## src/rtl/skew_feeder_pkg.sv

```systemverilog
// Shared definitions for the skew feeder: FSM state encoding, the default
// lane width, and the shift-register address width helper.
package skew_feeder_pkg;

  typedef enum logic [1:0] {
    IDLE  = 2'd0,
    LOAD  = 2'd1,
    DRAIN = 2'd2
  } state_t;

  localparam int LANE_DW = 16;

  // Tap addresses run 1..N, so the address must be able to hold N.
  function automatic int addr_width(input int n);
    int w;
    w = $clog2(n + 1);
    return (w < 1) ? 1 : w;
  endfunction

endpackage

```

## src/rtl/dynamic_shreg.sv

```systemverilog
// Addressable shift register: on ce the word at d enters stage 0; q taps the
// word that entered addr shifts ago (addr 0 passes d straight through).
module dynamic_shreg #(
  parameter int DW = 16,
  parameter int AW = 3
) (
  input  logic          clk,
  input  logic          ce,
  input  logic [AW-1:0] addr,
  input  logic [DW-1:0] d,
  output logic [DW-1:0] q
);

  localparam int DEPTH = 1 << AW;

  logic [DW-1:0] mem [DEPTH];

  // NOTE: the storage has no reset on purpose; consumers mask stale words
  // with their own resettable valid bits, so clearing it buys nothing.
  always_ff @(posedge clk) begin
    if (ce) begin
      mem[0] <= d;
      for (int i = DEPTH - 1; i > 0; i--) begin
        mem[i] <= mem[i-1];
      end
    end
  end

  assign q = (addr == '0) ? d : mem[addr - 1'b1];

endmodule

```

## src/rtl/skew_feeder.sv

```systemverilog
// Diagonal skew feeder for a systolic array: lane k of each input column is
// delayed k beats, and trailing columns are drained with zero-filled lanes.
module skew_feeder
  import skew_feeder_pkg::*;
#(
  parameter int DW = LANE_DW,
  parameter int N  = 4,
  parameter int LW = 8
) (
  input  logic            clk,
  input  logic            rst,
  input  logic            start,
  input  logic [LW-1:0]   len,
  input  logic [N*DW-1:0] din,
  input  logic            din_vld,
  output logic            din_rdy,
  output logic [N*DW-1:0] dout,
  output logic [N-1:0]    dout_vld,
  output logic            col_vld,
  output logic            busy,
  output logic            done
);

  localparam int AW = addr_width(N);
  localparam logic [AW-1:0] DRAIN_LAST = AW'(N > 1 ? N - 2 : 0);

  state_t        state;
  logic [LW-1:0] len_r;
  logic [LW-1:0] beat_cnt;
  logic [AW-1:0] drain_cnt;
  logic [N-1:0]  vp;
  logic          shift;
  logic [DW-1:0] tap [N];

  assign shift    = ((state == LOAD) && din_vld) || (state == DRAIN);
  assign din_rdy  = (state == LOAD);
  assign busy     = (state != IDLE);
  assign dout_vld = vp;

  // NOTE: all state below uses non-blocking assignments so every register
  // samples the pre-edge values, independent of statement order.
  always_ff @(posedge clk or posedge rst) begin
    if (rst) begin
      state     <= IDLE;
      len_r     <= '0;
      beat_cnt  <= '0;
      drain_cnt <= '0;
      vp        <= '0;
      col_vld   <= 1'b0;
      done      <= 1'b0;
    end else begin
      done    <= 1'b0;
      col_vld <= shift;

      if (shift) begin
        vp[0] <= (state == LOAD);
        for (int k = N - 1; k > 0; k--) begin
          vp[k] <= vp[k-1];
        end
      end

      case (state)
        IDLE: begin
          if (start) begin
            if (len == '0) begin
              done <= 1'b1;
            end else begin
              state    <= LOAD;
              len_r    <= len;
              beat_cnt <= '0;
            end
          end
        end

        LOAD: begin
          if (din_vld) begin
            // len_r is never zero here, so the compare cannot underflow.
            if (beat_cnt == len_r - 1'b1) begin
              beat_cnt <= '0;
              if (N == 1) begin
                state <= IDLE;
                done  <= 1'b1;
              end else begin
                state     <= DRAIN;
                drain_cnt <= '0;
              end
            end else begin
              beat_cnt <= beat_cnt + 1'b1;
            end
          end
        end

        DRAIN: begin
          if (drain_cnt == DRAIN_LAST) begin
            state     <= IDLE;
            drain_cnt <= '0;
            done      <= 1'b1;
          end else begin
            drain_cnt <= drain_cnt + 1'b1;
          end
        end

        default: state <= IDLE;
      endcase
    end
  end

  for (genvar k = 0; k < N; k++) begin : g_lane
    logic [DW-1:0] lane_in;

    // Drain cycles push zeros so the trailing edge of the wavefront is clean.
    assign lane_in = (state == LOAD) ? din[k*DW +: DW] : '0;

    dynamic_shreg #(
      .DW (DW),
      .AW (AW)
    ) u_shreg (
      .clk  (clk),
      .ce   (shift),
      .addr (AW'(k + 1)),
      .d    (lane_in),
      .q    (tap[k])
    );

    assign dout[k*DW +: DW] = vp[k] ? tap[k] : '0;
  end

endmodule
```

## config.mk

```make
export PLATFORM = asap7
export DESIGN_NAME = skew_feeder
export DESIGN_NICKNAME = d
export VERILOG_FILES = /design/src/rtl/skew_feeder_pkg.sv /design/src/rtl/dynamic_shreg.sv /design/src/rtl/skew_feeder.sv
export SDC_FILE = /design/constraint.sdc
export NUM_CORES = 1
export LEC_CHECK = 0
export BUFFER_PORTS_ARGS = -buffer_cell BUFx2_ASAP7_75t_R
export CORE_MARGIN = 1
export CORE_UTILIZATION = 47
export CORNER = TC
export CTS_CLUSTER_SIZE = 25
export DETAILED_ROUTE_END_ITERATION = 16
export PLACE_DENSITY = 0.71
export SYNTH_ARGS = -nofsm -noshare
export SYNTH_HDL_FRONTEND = slang
export SYNTH_SLANG_ARGS = --single-unit
```

## constraint.sdc

```tcl
# times in ps, capacitances in fF
create_clock -name clk -period 660 [get_ports clk]
set_input_delay 0 -clock clk [delete_from_list [all_inputs] [get_ports clk]]
set_output_delay 0 -clock clk [all_outputs]
set_load 1 [all_outputs]
```

## asap7_excerpts/config.mk

```make
# Excerpt of asap7/config.mk
# A value set with ?= is a default, which the design's own settings replace.
export DONT_USE_CELLS          = *x1p*_ASAP7* *xp*_ASAP7*
export DONT_USE_CELLS          += SDF* ICG*
export IO_PLACER_H             ?= M4
export IO_PLACER_V             ?= M5
export PLACE_DENSITY ?= 0.60
export MIN_ROUTING_LAYER       ?= M2
export MIN_CLK_ROUTING_LAYER   ?= M4
export MAX_ROUTING_LAYER       ?= M7
```

## asap7_excerpts/tech.lef

```lef
# Excerpt of asap7/lef/asap7_tech_1x_201209.lef
LAYER M2
  TYPE ROUTING ;
  DIRECTION HORIZONTAL ;
  WIDTH 0.018 ;
  PITCH 0.045 0.036 ;
END M2
LAYER M3
  TYPE ROUTING ;
  DIRECTION VERTICAL ;
  PITCH 0.036 ;
  WIDTH 0.018 ;
END M3
LAYER M4
  TYPE ROUTING ;
  DIRECTION HORIZONTAL ;
  PITCH 0.048 ;
  WIDTH 0.024 ;
END M4
LAYER M5
  TYPE ROUTING ;
  DIRECTION VERTICAL ;
  PITCH 0.048 ;
  WIDTH 0.024 ;
END M5
LAYER M6
  TYPE ROUTING ;
  DIRECTION HORIZONTAL ;
  PITCH 0.064 ;
  WIDTH 0.032 ;
END M6
LAYER M7
  TYPE ROUTING ;
  DIRECTION VERTICAL ;
  PITCH 0.064 ;
  WIDTH 0.032 ;
  TYPE ROUTING ;
  DIRECTION VERTICAL ;
END M7
# Excerpt of asap7/lef/asap7sc7p5t_28_R_1x_220121a.lef
SITE asap7sc7p5t
  CLASS CORE ;
  SIZE 0.054 BY 0.270 ;
END asap7sc7p5t
```

## asap7_excerpts/setRC.tcl

```tcl
# Excerpt of asap7/setRC.tcl
# kohm/um and fF/um, for estimates until the routed wires are extracted.
set_layer_rc -layer M2 -resistance 4.62311E-02 -capacitance 1.84542E-01
set_layer_rc -layer M3 -resistance 3.63251E-02 -capacitance 1.53955E-01
set_layer_rc -layer M4 -resistance 2.03083E-02 -capacitance 1.89434E-01
set_layer_rc -layer M5 -resistance 1.93005E-02 -capacitance 1.71593E-01
set_layer_rc -layer M6 -resistance 1.18619E-02 -capacitance 1.76146E-01
set_layer_rc -layer M7 -resistance 1.25311E-02 -capacitance 1.47030E-01
set_wire_rc -signal -resistance 3.23151E-02 -capacitance 1.73323E-01
set_wire_rc -clock -resistance 5.13971E-02 -capacitance 1.44549E-01
```

## asap7_excerpts/cells.lib

```liberty
/* An excerpt, not the whole library; the values are those that the flow read. Cells: for some kinds
   of gate, the type with the most instances after synthesis. It also covers part of the worst setup
   path after layout. Delay tables are given for some arcs of that path, cut to the rows and columns
   near its slews and loads. Of an arc's conditions, only those that set its delay on the path are
   kept. Units and nominal conditions, the same in each file, are given once. Everything else is
   left out. */
/* asap7/lib/NLDM/asap7sc7p5t_AO_RVT_TT_nldm_211120.lib.gz */
library (asap7sc7p5t_AO_RVT_TT_nldm_211120) {
  delay_model : table_lookup;
  capacitive_load_unit (1,ff);
  leakage_power_unit : "1pW";
  time_unit : "1ps";
  voltage_unit : "1V";
  nom_temperature : 25;
  nom_voltage : 0.7;
  operating_conditions (PVT_0P7V_25C) {
    process : 1;
    temperature : 25;
    voltage : 0.7;
  }
  cell (AOI21x1_ASAP7_75t_R) {
    area : 0.11664;
    leakage_power () {
      value : 126.959;
    }
    pin (Y) {
      direction : output;
      function : "(!A1 * !B) + (!A2 * !B)";
    }
    pin (A1) {
      direction : input;
      capacitance : 1.11252;
    }
    pin (A2) {
      direction : input;
      capacitance : 0.963289;
    }
    pin (B) {
      direction : input;
      capacitance : 1.13437;
    }
  }
}
/* asap7/lib/NLDM/asap7sc7p5t_INVBUF_RVT_TT_nldm_220122.lib.gz */
library (asap7sc7p5t_INVBUF_RVT_TT_nldm_211120) {
  lu_table_template (delay_template_7x7_x1) {
    variable_1 : input_net_transition;
    variable_2 : total_output_net_capacitance;
  }
  cell (BUFx6f_ASAP7_75t_R) {
    area : 0.1458;
    pin (Y) {
      direction : output;
      function : "A";
      timing () {
        related_pin : "A";
        timing_sense : positive_unate;
        timing_type : combinational;
        cell_rise (delay_template_7x7_x1) {
          index_1 ("20, 40");
          index_2 ("92.16, 184.32");
          values ( \
            "80.5637, 142.182", \
            "85.8037, 147.427" \
          );
        }
      }
    }
    pin (A) {
      direction : input;
      capacitance : 1.20287;
    }
  }
}
/* asap7/lib/NLDM/asap7sc7p5t_OA_RVT_TT_nldm_211120.lib.gz */
library (asap7sc7p5t_OA_RVT_TT_nldm_211120) {
  lu_table_template (delay_template_7x7_x1) {
    variable_1 : input_net_transition;
    variable_2 : total_output_net_capacitance;
  }
  cell (OA21x2_ASAP7_75t_R) {
    area : 0.10206;
    pin (Y) {
      direction : output;
      function : "(A1 * B) + (A2 * B)";
      timing () {
        related_pin : "B";
        timing_sense : positive_unate;
        timing_type : combinational;
        when : "(A1 * !A2)";
        cell_fall (delay_template_7x7_x1) {
          index_1 ("40, 80");
          index_2 ("1.44, 2.88, 5.76");
          values ( \
            "28.3945, 31.4929, 36.7573", \
            "36.7889, 40.1235, 45.6043" \
          );
        }
      }
    }
    pin (A1) {
      direction : input;
      capacitance : 0.554684;
    }
    pin (A2) {
      direction : input;
      capacitance : 0.584891;
    }
    pin (B) {
      direction : input;
      capacitance : 0.572654;
    }
  }
}
/* asap7/lib/NLDM/asap7sc7p5t_SEQ_RVT_TT_nldm_220123.lib */
library (asap7sc7p5t_SEQ_RVT_TT_nldm_220123) {
  lu_table_template (delay_template_7x7) {
    variable_1 : input_net_transition;
    variable_2 : total_output_net_capacitance;
  }
  cell (DFFASRHQNx1_ASAP7_75t_R) {
    area : 0.37908;
    pin (QN) {
      direction : output;
      function : "IQN";
      timing () {
        related_pin : "CLK";
        timing_sense : non_unate;
        timing_type : rising_edge;
        cell_rise (delay_template_7x7) {
          index_1 ("5, 10, 20");
          index_2 ("2.88, 5.76, 11.52");
          values ( \
            "65.0016, 79.1087, 103.387", \
            "66.7304, 80.8384, 105.117", \
            "70.0939, 84.197, 108.496" \
          );
        }
      }
    }
    pin (CLK) {
      direction : input;
      capacitance : 0.462899;
    }
    pin (D) {
      direction : input;
      capacitance : 0.561679;
    }
    pin (RESETN) {
      direction : input;
      capacitance : 0.73979;
    }
    pin (SETN) {
      direction : input;
      capacitance : 1.07945;
    }
    ff (IQN,IQNN) {
      clear : "!SETN";
      clocked_on : "CLK";
      next_state : "!D";
      preset : "!RESETN";
    }
  }
  cell (DFFHQNx1_ASAP7_75t_R) {
    area : 0.2916;
    leakage_power () {
      value : 229.737;
    }
    pin (QN) {
      direction : output;
      function : "IQN";
    }
    pin (CLK) {
      direction : input;
      capacitance : 0.474736;
    }
    pin (D) {
      direction : input;
      capacitance : 0.558822;
    }
    ff (IQN,IQNN) {
      clocked_on : "CLK";
      next_state : "!D";
    }
  }
}
/* asap7/lib/NLDM/asap7sc7p5t_SIMPLE_RVT_TT_nldm_211120.lib.gz */
library (asap7sc7p5t_SIMPLE_RVT_TT_nldm_211120) {
  lu_table_template (delay_template_7x7_x1) {
    variable_1 : input_net_transition;
    variable_2 : total_output_net_capacitance;
  }
  cell (AND2x2_ASAP7_75t_R) {
    area : 0.08748;
    pin (Y) {
      direction : output;
      function : "(A * B)";
      timing () {
        related_pin : "B";
        timing_sense : positive_unate;
        timing_type : combinational;
        cell_fall (delay_template_7x7_x1) {
          index_1 ("20, 40, 80");
          index_2 ("2.88, 5.76");
          values ( \
            "27.4639, 32.7735", \
            "34.0313, 39.3245", \
            "43.3393, 48.9381" \
          );
        }
      }
    }
    pin (A) {
      direction : input;
      capacitance : 0.483326;
    }
    pin (B) {
      direction : input;
      capacitance : 0.526322;
    }
  }
  cell (AND3x1_ASAP7_75t_R) {
    area : 0.08748;
    leakage_power () {
      value : 100.76;
    }
    pin (Y) {
      direction : output;
      function : "(A * B * C)";
    }
    pin (A) {
      direction : input;
      capacitance : 0.589755;
    }
    pin (B) {
      direction : input;
      capacitance : 0.553015;
    }
    pin (C) {
      direction : input;
      capacitance : 0.55229;
    }
  }
  cell (NAND2x1_ASAP7_75t_R) {
    area : 0.08748;
    pin (Y) {
      direction : output;
      function : "(!A) + (!B)";
      timing () {
        related_pin : "B";
        timing_sense : negative_unate;
        timing_type : combinational;
        cell_rise (delay_template_7x7_x1) {
          index_1 ("5, 10, 20");
          index_2 ("0.72, 1.44, 2.88");
          values ( \
            "8.419, 11.4826, 17.3441", \
            "10.162, 13.1686, 19.0423", \
            "13.3084, 16.7799, 22.6515" \
          );
        }
      }
    }
    pin (A) {
      direction : input;
      capacitance : 0.990183;
    }
    pin (B) {
      direction : input;
      capacitance : 0.990331;
    }
  }
}
```

Yosys cells after proc, flatten, opt, wreduce, memory -nomap -nowiden
Memory sizes are Yosys's and may differ from the RTL's.
Cells that the tools add are included.
{"block": "totals", "register_bits": 27, "ram_bits": 512, "input_bits": 76, "output_inout_bits": 72, "elab_cells": 64, "mem_count": 4}
{"block": "op_classes", "addsub": 3, "n_eq_ne": 9, "n_mux": 29, "bitwise_logic": 1, "n_reduce_logical": 11}
{"memory": "g_lane[0].u_shreg.mem", "depth": 8, "width": 16, "rd": 7, "rd_clocked_by_memory_dff": 0, "write_ports": 8, "line": "dynamic_shreg.sv:16", "text": "logic [DW-1:0] mem [DEPTH];"}
{"memory": "g_lane[1].u_shreg.mem", "depth": 8, "width": 16, "rd": 7, "rd_clocked_by_memory_dff": 0, "write_ports": 8, "line": "dynamic_shreg.sv:16"}
{"memory": "g_lane[2].u_shreg.mem", "depth": 8, "width": 16, "rd": 7, "rd_clocked_by_memory_dff": 0, "write_ports": 8, "line": "dynamic_shreg.sv:16"}
{"memory": "g_lane[3].u_shreg.mem", "depth": 8, "width": 16, "rd": 7, "rd_clocked_by_memory_dff": 0, "write_ports": 8, "line": "dynamic_shreg.sv:16"}
{"op": "16-bit two-way mux", "n": 8}
{"op": "8-bit two-way mux", "n": 4}
{"op": "8-bit one-hot mux with 2 select lines", "n": 1}
{"op": "2-bit two-way mux", "n": 5}
{"op": "3-bit two-way mux", "n": 3}
{"op": "8-bit by 1-bit adder with 8-bit output, second input constant", "n": 1}
{"op": "8-bit equality test", "n": 1}
{"op": "8-bit logical NOT", "n": 1}
{"op": "8-bit by 1-bit subtractor with 8-bit output, second input constant", "n": 1}
{"op": "2-bit != test, second input constant", "n": 3}
{"op": "2-bit one-hot mux with 3 select lines", "n": 1}
{"op": "3-bit one-hot mux with 2 select lines", "n": 1}
{"op": "3-bit AND reduction", "n": 2}
{"op": "2-bit nonzero test", "n": 3}
{"op": "1-bit two-way mux", "n": 5}
{"op": "5-bit AND reduction", "n": 1}
{"op": "2-bit by 1-bit != test with 1-bit output, second input constant", "n": 2}
{"op": "4-bit AND reduction", "n": 1}
{"op": "3-bit by 1-bit adder with 3-bit output, second input constant", "n": 1}
{"op": "3-bit by 2-bit equality test with 1-bit output, second input constant", "n": 1}
{"op": "2-bit by 1-bit equality test with 1-bit output, second input constant", "n": 1}
{"op": "2-bit equality test, second input constant", "n": 1}
{"op": "2-bit logical NOT", "n": 1}
{"op": "1-bit one-hot mux with 2 select lines", "n": 1}
{"op": "3 further kinds", "n": 3}

Longest topological paths before layout
{"block": "depth", "ltp_word": 5, "depth_mapped": 9, "mapped_depth_nobuf": 6}

Modules after synthesis
From an unflattened synthesis, not the netlist that was laid out.
{"block": "hier_totals", "hier_cells": 2836, "hier_area_um2": 344.715}
{"module": "dynamic_shreg", "n_inst": 4, "cells_each": 630, "area_each_um2": 76.982, "seq_area_each_um2": 32.659}
{"module": "skew_feeder", "n_inst": 1, "cells_each": 316, "area_each_um2": 36.785, "seq_area_each_um2": 10.235}

Worst setup path before layout
No wires, ideal clock.
{"block": "synth_path", "kind": "flip-flop to flip-flop", "startpoint": "register len_r[1]", "endpoint": "register beat_cnt[2]", "setup_time_ps": 21.2, "t_arrival_ps": 257.0, "required_ps": 638.8, "setup_slack_ps": 381.8, "path_stages_with_launch": 8, "path_buffers": 1, "synth_period_minus_slack_ps": 278.2, "cell_sequence": "DFFASRHQNx1 -> BUFx2 -> AND5x2 -> XNOR2x2 -> AO211x2 -> NAND2x1 -> OA21x2 -> AND3x1"}
{"block": "synth_between", "elab_chain_cells": 5}
{"item": "start: declaration", "line": "skew_feeder.sv:28", "text": "logic [LW-1:0] len_r;"}
{"item": "start signal: assignment", "line": "skew_feeder.sv:69", "text": "len_r <= len;"}
{"item": "8-bit by 1-bit subtractor with 8-bit output", "line": "skew_feeder.sv:78", "text": "if (beat_cnt == len_r - 1'b1) begin"}
{"item": "8-bit equality test", "line": "skew_feeder.sv:78"}
{"item": "8-bit two-way mux", "line": "skew_feeder.sv:78"}
{"item": "8-bit two-way mux", "line": "skew_feeder.sv:76", "text": "if (din_vld) begin"}
{"item": "8-bit one-hot mux with 2 select lines", "line": "skew_feeder.sv:62", "text": "case (state)"}
{"item": "end signal: assignment", "line": "skew_feeder.sv:88", "text": "beat_cnt <= beat_cnt + 1'b1;"}
{"item": "end: declaration", "line": "skew_feeder.sv:29", "text": "logic [LW-1:0] beat_cnt;"}
Every way passes these cells. The select of a mux whose other input is x is not followed.
A chain may end at the register's enable or synchronous reset.

Use of the excerpt's cells after synthesis
{"cell": "DFFHQNx1", "n": 160, "total_area_um2": 46.656}
{"cell": "AND3x1", "n": 105, "total_area_um2": 9.185}
{"cell": "AOI21x1", "n": 97, "total_area_um2": 11.314}
{"cell": "OA21x2", "n": 76, "total_area_um2": 7.757}
{"cell": "DFFASRHQNx1", "n": 27, "total_area_um2": 10.235}
{"cell": "NAND2x1", "n": 16, "total_area_um2": 1.400}
{"cell": "AND2x2", "n": 12, "total_area_um2": 1.050}
{"cell": "BUFx6f", "n": 1, "total_area_um2": 0.146}
{"cell": "types not in the excerpt (20)", "n": 274, "total_area_um2": 26.375}
{"cell": "total", "n": 768, "total_area_um2": 114.118}

Slew, load and delay along the final worst setup path
Extracted parasitics: loads include the wires, and delays are computed at the effective capacitance, not at the whole load.
{"block": "layout_launch", "kind": "flip-flop to flip-flop", "launch_clk_at_ps": 84.7}
{"cell": "DFFASRHQNx1", "pins": "CLK to QN", "edges": "rise to rise", "wire_delay_in_ps": 0.0, "in_slew_ps": 18.7, "fanout": 7, "output_load_fF": 5.25, "cell_delay_ps": 81.1}
{"cell": "INVx1", "pins": "A to Y", "edges": "rise to fall", "wire_delay_in_ps": 0.2, "in_slew_ps": 60.9, "fanout": 3, "output_load_fF": 1.71, "cell_delay_ps": 22.4}
{"cell": "AND2x2", "pins": "B to Y", "edges": "fall to fall", "wire_delay_in_ps": 0.1, "in_slew_ps": 25.6, "fanout": 4, "output_load_fF": 3.06, "cell_delay_ps": 29.6}
{"cell": "NAND2x1", "pins": "B to Y", "edges": "fall to rise", "wire_delay_in_ps": 0.2, "in_slew_ps": 16.7, "fanout": 2, "output_load_fF": 2.54, "cell_delay_ps": 20.0}
{"cell": "BUFx6f", "pins": "A to Y", "edges": "rise to rise", "wire_delay_in_ps": 0.2, "in_slew_ps": 29.3, "fanout": 132, "output_load_fF": 114.58, "cell_delay_ps": 48.3}
{"cell": "OAI21x1", "pins": "B to Y", "edges": "rise to fall", "wire_delay_in_ps": 92.3, "in_slew_ps": 326.3, "fanout": 1, "output_load_fF": 0.84, "cell_delay_ps": 36.3}
{"cell": "OA21x2", "pins": "B to Y", "edges": "fall to fall", "wire_delay_in_ps": 0.1, "in_slew_ps": 48.8, "fanout": 1, "output_load_fF": 0.89, "cell_delay_ps": 29.0}
{"cell": "BUFx2", "pins": "A to Y", "edges": "fall to fall", "wire_delay_in_ps": 0.1, "in_slew_ps": 18.0, "fanout": 1, "output_load_fF": 1.03, "cell_delay_ps": 22.2}
{"block": "layout_path_end", "t_arrival_ps": 466.9, "required_ps": 739.5, "setup_slack_ps": 272.6}

==> impl_metrics.env <==
export IMPL_worst_pin_slew_ps=328
export IMPL_insertedDiodeCount=0
export IMPL_clk_latency_ps=86
export IMPL_drt_pass1_iterations=4
export IMPL_arrival_ps=467
export IMPL_clock_root_buffer="BUFx4"
export IMPL_ys_top_cells_by_count="160 x DFFHQNx1, 105 x AND3x1, 97 x AOI21x1"
export IMPL_worstPathMaxFanout=132
export IMPL_critPathCapture="g_lane[2].u_shreg.mem[0][13]$_SDFFCE_PN0P_"
export IMPL_switchingPower_mw=0.413
export IMPL_r2r_start="state[0]$_DFFE_PP0P_"
export IMPL_path_depth=7
export IMPL_synth_compound_area_share_pct=25.2
export IMPL_critical_path_class="flip-flop to flip-flop"
export IMPL_ir_drop_uv=2680
export IMPL_power_switching_share_pct=32.3
export IMPL_cp_startpoint="state[0]$_DFFE_PP0P_"
export IMPL_synth_seq_cells=187
export IMPL_grt_pass1_vias=7649
export IMPL_wl_per_cell_um=1.72
export IMPL_htree_levels=4
export IMPL_power_share_clock_pct=23.4
export IMPL_syn_mean_instance_area_um2=0.149
export IMPL_comb_power_share_pct=30.9
export IMPL_fin_setup_tns_ps=0
export IMPL_crit_path_top_delay_cell="DFFASRHQNx1"
export IMPL_finalPower_mw=1.28
export IMPL_p_int_mw=0.865
export IMPL_fin_nets=1302
export IMPL_synth_distinct_cells=28
export IMPL_start_util_pct=47.7
export IMPL_synth_comb_area_leader="compound AO/OA/AOI/OAI gates"
export IMPL_fin_crit_ps=387
export IMPL_period_share_pct=58.7
export IMPL_slowest_delay_ps=81
export IMPL_fill_cells=1129
export IMPL_required_ps=740
export IMPL_ys_seq_area_share_pct=49.9
export IMPL_yosys_area_share_simple_pct=17.7
export IMPL_netlist_area_um2=114
export IMPL_gp_congestion=0.520
export IMPL_grt_remaining_overflow=0
export IMPL_timing_final_hold_violations=0
export IMPL_r2r_end="g_lane[2].u_shreg.mem[0][13]$_SDFFCE_PN0P_"
export IMPL_hp_start="din_vld"
export IMPL_io_buffers=147
export IMPL_ant_nets=0
export IMPL_cts_tree="built"
export IMPL_status="finished with violations"
export IMPL_fin_worst_skew_ps=5.87
export IMPL_synth_area_top_cells="DFFHQNx1 41%, AOI21x1 9.9%, DFFASRHQNx1 9.0%, AND3x1 8.0%, OAI21x1 7.4%"
export IMPL_slew_violations=43
export IMPL_syn_inst=768
export IMPL_max_freq_mhz=2580
export IMPL_slew_limit_headroom_pct=-2.57
export IMPL_critPathTopFamily="buffers and inverters"
export IMPL_via_count=8589
export IMPL_crit_path_start_kind="flip-flop"
export IMPL_clk_pin_slew_ps=19
export IMPL_drive_above_1_share_pct=50.0
export IMPL_clock_sinks=187
export IMPL_synthXorXnorAreaFrac_pct=1.97
export IMPL_areaGrowthSynthToFinish_pct=37.2
export IMPL_power_density_nw_per_um2=8170
export IMPL_cap_violations=0
export IMPL_reg2reg_depth=7
export IMPL_reg2reg_slack_ps=273
export IMPL_dieHeight_um=17.6
export IMPL_violations="slew limit"
export IMPL_synth_top_area_share_pct=40.9
export IMPL_die_x_um=17.6
export IMPL_hpwlAfterDp_um=1280
export IMPL_wirelength_um=2330
export IMPL_num_rows=57
export IMPL_drc=0
export IMPL_cts_buffer_depth=2
export IMPL_cp_num_buf_inv=3
export IMPL_grt_pass1_wl_um=3500
export IMPL_final_setup_viol_count=0
export IMPL_core_um2=239
export IMPL_seq_power_share_pct=45.7
export IMPL_end_kind="flip-flop"
export IMPL_fin_hold_ws_ps=4.62
export IMPL_viasPerCell=6.35
export IMPL_grt_max_degree=133
export IMPL_synthAdderAreaFrac_pct=0
export IMPL_hold_path_class="primary input to flip-flop"
export IMPL_yosysMostFrequentCell="DFFHQNx1"
export IMPL_grt_setup_unrepaired="false"
export IMPL_yosysTopAreaCell="DFFHQNx1"
export IMPL_synth_flop_cell="DFFHQNx1"
export IMPL_cts_resized=0
export IMPL_drt_iter0_drc=212
export IMPL_die_area_um2=309
export IMPL_design_portCount=148
export IMPL_synth_warning_count=1
export IMPL_fin_util_pct=65.4
export IMPL_grt_usage_pct=8.59
export IMPL_crit_chain="INVx1, AND2x2, NAND2x1, BUFx6f, OAI21x1, OA21x2, BUFx2"
export IMPL_async_flop_share_pct=14.4
export IMPL_p_leak_nw=129
export IMPL_cts_made_buffers=17
-- power groups by stage --
stage | logic, mW | clock network (mW) | registers (mW)
3_5_place_dp | 0.333 | 0 | 0.597
6_report | 0.395 | 0.299 | 0.585
4_1_cts | 0.378 | 0.303 | 0.585
5_1_grt | 0.414 | 0.313 | 0.592
3_3_place_gp | 0.330 | 0 | 0.596
2_1_floorplan | 0.275 | 0 | 0.584
-- worst reg2reg max path: cells and delay by family (launching register included) --
| family | cells | stage delay, ps |
|---|---|---|
| compound gates | 2 | 158 |
| flops | 1 | 81 |
| buf+inv | 3 | 93 |
| simple gates | 2 | 50 |
-- registers in the layout, summed over array words and instances (netlist names) --
name	count
beat_cnt	8
col_vld	1
done	1
dout_vld	4
drain_cnt	3
g_lane.u_shreg.mem	160
len_r	8
state	2
-- final cells by class --
type                            instances  area [um2]  share of cell area, %
Sequential cell                       187        56.9                   36.3
Multi-Input combinational cell        496        51.2                   32.7
Timing Repair Buffer                  479        35.3                   22.5
Clock inverter                         14        3.99                   2.55
Clock buffer                           18        3.81                   2.43
Tap cell                              114        3.32                   2.12
Tie cell                               27        1.18                  0.754
Inverter                               18       0.831                  0.531
-- layout by cell type (no fill, tap or decap), drive strengths merged, types with 6 or more instances in the layout --
cell,Yosys,final
AND2,12,12
AND3,105,105
AND4,6,6
AO21,8,8
AOI21,97,97
BUF,66,497
CKINVDC,0,10
DFFASRHQN,27,27
DFFHQN,160,160
INV,18,22
NAND2,16,16
NOR2,69,69
OA21,76,76
OAI21,72,72
OR3,7,7
TIEHI,1,27
XOR2,9,9
-- kinds of logic (layout without fill, tap and decap cells) --
group | Yosys count | in the layout
AO/OA/AOI/OAI | 257 | 257
XOR/XNOR | 14 | 14
buffers and inverters | 84 | 529
flip-flops | 187 | 187
other | 1 | 27
AND/OR/NAND/NOR | 225 | 225
-- metal layers --
metal  up-vias  GRT usage, %  share of wire (%)  wire length [um]
M7           -             0                  0                 0
M6           0             0                  0                 0
M5           0          2.58                3.9                90
M3         404          17.4                 51              1190
M1        3522             -                  -                 -
M2        4567          19.6                 38               878
M4          96          2.53                7.0               164
-- worst min path at each step --
stage	endpoint	slack, ps	cells after the start
final	dout_vld[0]$_DFFE_PP0P_	5	5
after global routing	dout_vld[0]$_DFFE_PP0P_	-1	5
after CTS	g_lane[2].u_shreg.mem[0][4]$_SDFFCE_PN0P_	-62	2
after detailed placement	g_lane[3].u_shreg.mem[0][11]$_SDFFCE_PN0P_	27	2
after global placement	g_lane[3].u_shreg.mem[0][11]$_SDFFCE_PN0P_	27	2
after floorplan	len_r[1]$_DFFE_PP0P_	9	1
-- what timing repair did --
item	4_1_cts	5_1_grt
endpoints found under the setup margin	0	0
setup buffers	0	0
endpoints found under the hold margin	109	109
hold buffers	207	120
-- per-stage QoR --
stage                     area [um2]  cells  worst slack (ps)
after floorplan                  115    794               382
after global placement           125    994               301
after detailed placement         125    994               296
after CTS                        148   1233               290
after global routing             157   1353               271
final                            157   1353               273
No activity file was read; power rests on OpenSTA's default activity.
